## src/rtl/md_iter_unit.sv

```systemverilog
// md_iter_unit: multi-cycle multiply/divide unit with architectural HI/LO.
// Multiplies latch the full product at issue and commit after MUL_CYCLES
// busy cycles. Divides run a restoring loop, one quotient bit per cycle,
// followed by a single sign-fix cycle. HI/LO only change at commit edges
// (or at the accepting edge of MTHI/MTLO).
module md_iter_unit #(
    parameter int WIDTH      = 32,
    parameter int MUL_CYCLES = 5
) (
    input  logic             clk,
    input  logic             reset,
    input  logic             start,
    input  logic [3:0]       op,
    input  logic [WIDTH-1:0] src_a,
    input  logic [WIDTH-1:0] src_b,
    input  logic             cancel,
    output logic             busy,
    output logic             stall_req,
    output logic [WIDTH-1:0] hi,
    output logic [WIDTH-1:0] lo
);

    localparam int W2      = 2 * WIDTH;
    localparam int CNT_MAX = (WIDTH > MUL_CYCLES) ? WIDTH : MUL_CYCLES;
    localparam int CW      = $clog2(CNT_MAX + 1);

    localparam logic [CW-1:0] CNT_ZERO  = {CW{1'b0}};
    localparam logic [CW-1:0] CNT_ONE   = CW'(1);
    localparam logic [CW-1:0] CNT_MUL   = CW'(MUL_CYCLES - 1);
    localparam logic [CW-1:0] CNT_DIV   = CW'(WIDTH - 1);
    localparam logic [WIDTH-1:0] ZERO_W = {WIDTH{1'b0}};

    // Accumulate modes for multiply-class commits
    localparam logic [1:0] MM_SET = 2'd0;
    localparam logic [1:0] MM_ADD = 2'd1;
    localparam logic [1:0] MM_SUB = 2'd2;

    typedef enum logic [1:0] {
        ST_IDLE = 2'd0,
        ST_MUL  = 2'd1,
        ST_DIV  = 2'd2,
        ST_FIX  = 2'd3
    } state_t;

    state_t            state_r;
    logic [CW-1:0]     cnt_r;
    logic              busy_r;
    logic [WIDTH-1:0]  hi_r;
    logic [WIDTH-1:0]  lo_r;
    logic [W2-1:0]     prod_r;
    logic [1:0]        mul_mode_r;
    logic [WIDTH-1:0]  rem_r;
    logic [WIDTH-1:0]  quo_r;
    logic [WIDTH-1:0]  dsr_r;
    logic              neg_q_r;
    logic              neg_r_r;

    logic              is_mul_s;
    logic              is_div_s;
    logic              is_mthi_s;
    logic              is_mtlo_s;
    logic              op_signed_s;
    logic [1:0]        mul_mode_s;
    logic [W2-1:0]     ext_a_s;
    logic [W2-1:0]     ext_b_s;
    logic [W2-1:0]     product_s;
    logic              b_zero_s;
    logic              neg_a_s;
    logic              neg_b_s;
    logic [WIDTH-1:0]  abs_a_s;
    logic [WIDTH-1:0]  abs_b_s;
    logic [WIDTH:0]    trial_s;
    logic [W2-1:0]     hilo_s;
    logic [W2-1:0]     mul_res_s;
    logic [WIDTH-1:0]  quo_fix_s;
    logic [WIDTH-1:0]  rem_fix_s;

    // Decode the op field into operation class, signedness and accumulate mode
    always_comb begin
        is_mul_s    = 1'b0;
        is_div_s    = 1'b0;
        is_mthi_s   = 1'b0;
        is_mtlo_s   = 1'b0;
        op_signed_s = 1'b0;
        mul_mode_s  = MM_SET;
        case (op)
            4'd1:    begin is_mul_s = 1'b1; op_signed_s = 1'b1; end
            4'd2:    begin is_mul_s = 1'b1; end
            4'd3:    begin is_div_s = 1'b1; op_signed_s = 1'b1; end
            4'd4:    begin is_div_s = 1'b1; end
            4'd5:    begin is_mul_s = 1'b1; op_signed_s = 1'b1; mul_mode_s = MM_ADD; end
            4'd6:    begin is_mul_s = 1'b1; mul_mode_s = MM_ADD; end
            4'd7:    begin is_mul_s = 1'b1; op_signed_s = 1'b1; mul_mode_s = MM_SUB; end
            4'd8:    begin is_mul_s = 1'b1; mul_mode_s = MM_SUB; end
            4'd9:    begin is_mthi_s = 1'b1; end
            4'd10:   begin is_mtlo_s = 1'b1; end
            default: begin is_mul_s = 1'b0; end
        endcase
    end

    // Operand preparation: extended product for multiplies, magnitudes and
    // sign flags for divides. A zero divisor keeps the raw dividend and no
    // sign fix, so the restoring loop yields all-ones / raw dividend.
    always_comb begin
        if (op_signed_s) begin
            ext_a_s = {{WIDTH{src_a[WIDTH-1]}}, src_a};
            ext_b_s = {{WIDTH{src_b[WIDTH-1]}}, src_b};
        end else begin
            ext_a_s = {ZERO_W, src_a};
            ext_b_s = {ZERO_W, src_b};
        end
        product_s = ext_a_s * ext_b_s;
        b_zero_s  = (src_b == ZERO_W);
        neg_a_s   = op_signed_s & src_a[WIDTH-1] & ~b_zero_s;
        neg_b_s   = op_signed_s & src_b[WIDTH-1];
        abs_a_s   = neg_a_s ? (ZERO_W - src_a) : src_a;
        abs_b_s   = neg_b_s ? (ZERO_W - src_b) : src_b;
    end

    // Restoring step and commit values derived from the scratch registers
    always_comb begin
        trial_s = {rem_r, quo_r[WIDTH-1]} - {1'b0, dsr_r};
        hilo_s  = {hi_r, lo_r};
        case (mul_mode_r)
            MM_ADD:  mul_res_s = hilo_s + prod_r;
            MM_SUB:  mul_res_s = hilo_s - prod_r;
            default: mul_res_s = prod_r;
        endcase
        quo_fix_s = neg_q_r ? (ZERO_W - quo_r) : quo_r;
        rem_fix_s = neg_r_r ? (ZERO_W - rem_r) : rem_r;
    end

    // Control FSM with HI/LO, busy and all scratch state
    always_ff @(posedge clk) begin
        if (reset) begin
            state_r    <= ST_IDLE;
            cnt_r      <= CNT_ZERO;
            busy_r     <= 1'b0;
            hi_r       <= ZERO_W;
            lo_r       <= ZERO_W;
            prod_r     <= {W2{1'b0}};
            mul_mode_r <= MM_SET;
            rem_r      <= ZERO_W;
            quo_r      <= ZERO_W;
            dsr_r      <= ZERO_W;
            neg_q_r    <= 1'b0;
            neg_r_r    <= 1'b0;
        end else begin
            case (state_r)
                ST_IDLE: begin
                    busy_r <= 1'b0;
                    if (start && !cancel) begin
                        if (is_mthi_s) hi_r <= src_a;
                        if (is_mtlo_s) lo_r <= src_a;
                        if (is_mul_s) begin
                            prod_r     <= product_s;
                            mul_mode_r <= mul_mode_s;
                            cnt_r      <= CNT_MUL;
                            busy_r     <= 1'b1;
                            state_r    <= ST_MUL;
                        end else if (is_div_s) begin
                            quo_r   <= abs_a_s;
                            dsr_r   <= abs_b_s;
                            rem_r   <= ZERO_W;
                            neg_q_r <= neg_a_s ^ neg_b_s;
                            neg_r_r <= neg_a_s;
                            cnt_r   <= CNT_DIV;
                            busy_r  <= 1'b1;
                            state_r <= ST_DIV;
                        end
                    end
                end
                ST_MUL: begin
                    if (cancel) begin
                        state_r <= ST_IDLE;
                        busy_r  <= 1'b0;
                    end else if (cnt_r == CNT_ZERO) begin
                        {hi_r, lo_r} <= mul_res_s;
                        state_r      <= ST_IDLE;
                        busy_r       <= 1'b0;
                    end else begin
                        cnt_r <= cnt_r - CNT_ONE;
                    end
                end
                ST_DIV: begin
                    if (cancel) begin
                        state_r <= ST_IDLE;
                        busy_r  <= 1'b0;
                    end else begin
                        if (!trial_s[WIDTH]) begin
                            rem_r <= trial_s[WIDTH-1:0];
                            quo_r <= {quo_r[WIDTH-2:0], 1'b1};
                        end else begin
                            rem_r <= {rem_r[WIDTH-2:0], quo_r[WIDTH-1]};
                            quo_r <= {quo_r[WIDTH-2:0], 1'b0};
                        end
                        if (cnt_r == CNT_ZERO) begin
                            state_r <= ST_FIX;
                        end else begin
                            cnt_r <= cnt_r - CNT_ONE;
                        end
                    end
                end
                ST_FIX: begin
                    if (!cancel) begin
                        lo_r <= quo_fix_s;
                        hi_r <= rem_fix_s;
                    end
                    state_r <= ST_IDLE;
                    busy_r  <= 1'b0;
                end
                default: begin
                    state_r <= ST_IDLE;
                    busy_r  <= 1'b0;
                end
            endcase
        end
    end

    assign busy      = busy_r;
    assign hi        = hi_r;
    assign lo        = lo_r;
    assign stall_req = busy_r | (start & (op >= 4'd1) & (op <= 4'd8));

endmodule

```

## config.mk

```make
export PLATFORM = ihp-sg13g2
export DESIGN_NAME = md_iter_unit
export DESIGN_NICKNAME = d
export VERILOG_FILES = /design/src/rtl/md_iter_unit.sv
export SDC_FILE = /design/constraint.sdc
export NUM_CORES = 2
export LEC_CHECK = 0
export ABC_AREA = 1
export BUFFER_PORTS_ARGS = -buffer_cell sg13g2_buf_2
export CORE_MARGIN = 20
export CORE_UTILIZATION = 62
export CTS_CLUSTER_DIAMETER = 80
export DETAILED_ROUTE_END_ITERATION = 12
export HOLD_SLACK_MARGIN = 0.08
export PLACE_DENSITY = 0.81
export RECOVER_POWER = 50
export SLEW_MARGIN = 20
export SYNTH_ARGS = -nofsm -noshare
export SYNTH_HDL_FRONTEND = slang
export SYNTH_SLANG_ARGS = --single-unit
export TNS_END_PERCENT = 10
```

## constraint.sdc

```tcl
create_clock -name clk -period 4.75 [get_ports clk]
set_input_delay 0.2375 -clock clk [delete_from_list [all_inputs] [get_ports clk]]
set_output_delay 0.2375 -clock clk [all_outputs]
set_load 0.1 [all_outputs]
```

==> flow_summary_export.csv <==
group,metric,value,unit
global_routing,grt_antenna_before_repair,0,
routing,postRouteWirelength,717000,um
final_layout,fillers,4580,
timing,final.period_utilization,161,%
critical_path,worst_path_most_repeated_cell,"buf_1",
final_layout,layout_common_cells,"buf_1, nand2_1, inv_1, xnor2_1, xor2_1",
timing,slew_headroom,75.2,%
final_layout,drive_gt1_share,7.86,%
place,place_congestion,0.565,
final_layout,multi_input_area,107000,sq um
timing,final-setup-viol-count,146,
timing,final-hold-violation-count,0,
logic_synthesis,ys_warn_count,1,
global_routing,grt_use_metal3,35.6,%
critical_path,worst-endpoint-arrival,7.81,ns
final_layout,nets,18700,
final_layout,flow.area_growth_from_synthesis,37.5,%
critical_path,crit_path_end_kind,"flop",
place,place_hpwl,391000,um
status,run_status,"finished, violations left",
cts,clock-root-buffer,"buf_16",
timing,timing.clock.skew,0.0643,ns
global_routing,grt_most_used_layer,"Metal2",
status,violated_checks,"DRC, setup timing",
logic_synthesis,netlist_instances,12800,
floorplanning,number_of_rows_in_the_core_area,121,
critical_path,r2r_cells,55,
logic_synthesis,synth-simple-area-share,31.3,%
routing,detail_route.drc_violations,40,
floorplanning,die_y,501,um
critical_path,worst-endpoint-required,4.89,ns
floorplanning,starting_density_of_the_core,62.6,%
worst_hold_path,holdPathStages,4,
place,io_buffer_count,137,
cts,cts_sinks,237,
logic_synthesis,synth_seq_cells,237,
critical_path,timing.critical_path.max_delay_family,"XOR/XNOR gates",
final_layout,register_area,11600,sq um
floorplanning,fp.dieArea,251000,sq um
floorplanning,floorplan.core_area,211000,sq um
logic_synthesis,synth_compound_gate_area_share,17.8,%
routing,drtIter0Drc,31700,
routing,detail_routed_via_count_per_cell,7.98,
global_routing,grt_pass1_wl,831000,um
cts,tritoncts,"built",
flow_run,max_cap_viol_count,0,
cts,worst_setup_hold_path_clk_slew,0.03,ns
floorplanning,n_tap_cell,0,
cts,cts_buf_count,39,
logic_synthesis,main_combinational_cell_family_by_area_after_synthesis,"simple AND/OR/NAND/NOR gates",
logic_synthesis,syn_area,132000,sq um
critical_path,worst_path_max_delay_cell,"xor2_1",
final_layout,finalCoreUtilization,86.1,%
logic_synthesis,post_synth_xor_area_fraction,30.6,%
logic_synthesis,syn_area_per_cell,10.3,sq um
cts,cts-hold-fix-buffers,0,
critical_path,worst-path-max-fanout,8,
global_routing,grt_start_max_net_pins,9,
timing,drv_fanout,0,
critical_path,worst_setup_path_category,"input pin to flop",
critical_path,setup.worst_path.start_class,"input pin",
critical_path,worstSetupPathDepth,51,
logic_synthesis,synth.yosys.seq_area_share,8.80,%
routing,routed_wire_length_per_instance,38.5,um
logic_synthesis,synth_mux_area_share,0.0275,%
logic_synthesis,synth_top_flop_cell,"dfrbpq_1",
final_layout,antenna_cells_inserted,0,
logic_synthesis,synth_cell_type_count,38,
worst_hold_path,min-delay-path-class,"input pin to flop",
timing,finalMaxSlewViolations,0,
floorplanning,io-pin-count,138,
global_routing,global_route.usage.total,28.1,%
timing,rsz0062_at_grt,"yes",
timing,post-route-min-period,7.66,ns
global_routing,vias_in_the_first_global_route,112000,
global_routing,use_metal2,62.8,%
timing,max_freq,130,MHz
final_layout,mostFrequentLayoutCell,"buf_1",
cts,insertion_delay,0.32,ns
routing,detail_route.first_pass.iterations,13,
routing,drtAntennaViolNets,0,
critical_path,buffers_plus_inverters_on_the_worst_setup_path,24,
global_routing,grt.overflow.total,0,
timing,tightest_slew,0.622,ns
floorplanning,fp.dieW,501,um
cts,cts-root-to-sink-buffers,3,
routing,vias,149000,
timing,setup_slack,-2.91,ns
critical_path,slowest_delay,0.50,ns
cts,cts-htree-levels,3,
global_routing,use_metal4,18.1,%
## sequential cells by signal, summed over array words and instances (netlist names)
| register | flops |
|---|---|
| prod_r | 64 |
| state_r | 2 |
| lo | 32 |
| cnt_r | 6 |
| mul_mode_r | 2 |
| busy | 1 |
| neg_q_r | 1 |
| neg_r_r | 1 |
| quo_r | 32 |
| hi | 32 |
| dsr_r | 32 |
| rem_r | 32 |
## Yosys cell counts, types with 3 or more instances
cell type,instances,area [sq um]
xor2_1,1385,20100
nand3_1,425,3860
dfrbpq_1,237,11600
nor2_2,31,337
nand2b_2,9,131
nor2b_2,4,50.8
buf_16,13,590
inv_1,1464,7970
buf_8,32,755
nor3_1,55,499
a21o_1,301,3820
nand2_2,93,1010
and2_1,322,2920
nand4_1,25,272
nor2b_1,318,2880
and3_1,24,305
o21ai_1,646,5860
nand2_1,2248,16300
a21oi_1,1292,11700
buf_2,158,1430
a221oi_1,88,1280
nor4_1,3,32.7
nand3b_1,13,165
buf_1,472,3430
nor2_1,1262,9160
or2_1,28,254
inv_4,3,32.7
a21oi_2,12,174
inv_2,18,131
nand2b_1,342,3100
xnor2_1,1393,20200
buf_4,48,697
a22oi_1,58,629
## layout make-up
class,instances,share of cell area (%)
Inverter,1487,4.57
Multi-Input combinational cell,10400,59.1
Timing Repair Buffer,6249,28.0
Sequential cell,237,6.41
Tie cell,237,0.948
Clock buffer,42,1.04
## final timing paths
path / start / to / slack (ns)
worst max-delay path: src_a[23] / prod_r[32] / -2.91
worst min-delay path: cancel / busy / 0.29
worst max register to register: prod_r[2] / hi[28] / -2.02
worst min register to register: quo_r[12] / quo_r[12] / 0.32
## tightest hold or removal path, cell delays in order
cell     delay, ns
buf_2         0.10
nor2_1        0.05
a22oi_1       0.09
nor2_1        0.05
## metrics by stage
stage               cell area [sq um]  setup TNS [ns]  std cells  setup WS [ns]  hold slack (ns)
global route                   181000         -185.68      18600          -2.71            0.271
finish                         181000         -189.56      18600          -2.91            0.294
detailed placement             169000          -50.30      17600          -1.34            0.286
CTS                            177000          -25.34      18200         -0.848            0.238
global placement               169000          -13.67      17600         -0.702            0.282
floorplan                      134000           -2.08      13100         -0.239            0.271
## repair_timing
item | in CTS | in global routing
resized for setup | 313 | 369
setup endpoints to repair | 104 | 148
setup buffers | 511 | 459
pin swaps | 341 | 583
## cell families after synthesis
kind of cell,count (synthesis)
buf+inv,2210
xor+xnor,2778
other cells,1
compound gates,2397
simple gates,5204
flops,237
mux,2
## metal layers
layer   wire [um]  part of all wire [%]
Metal2     214000                    30
Metal5      47200                   6.6
Metal4     245000                    34
Metal3     210000                    29
Power is left out: the tool's default activity adds up to more than one toggle a clock period on the data nets, which glitch-free logic cannot reach.
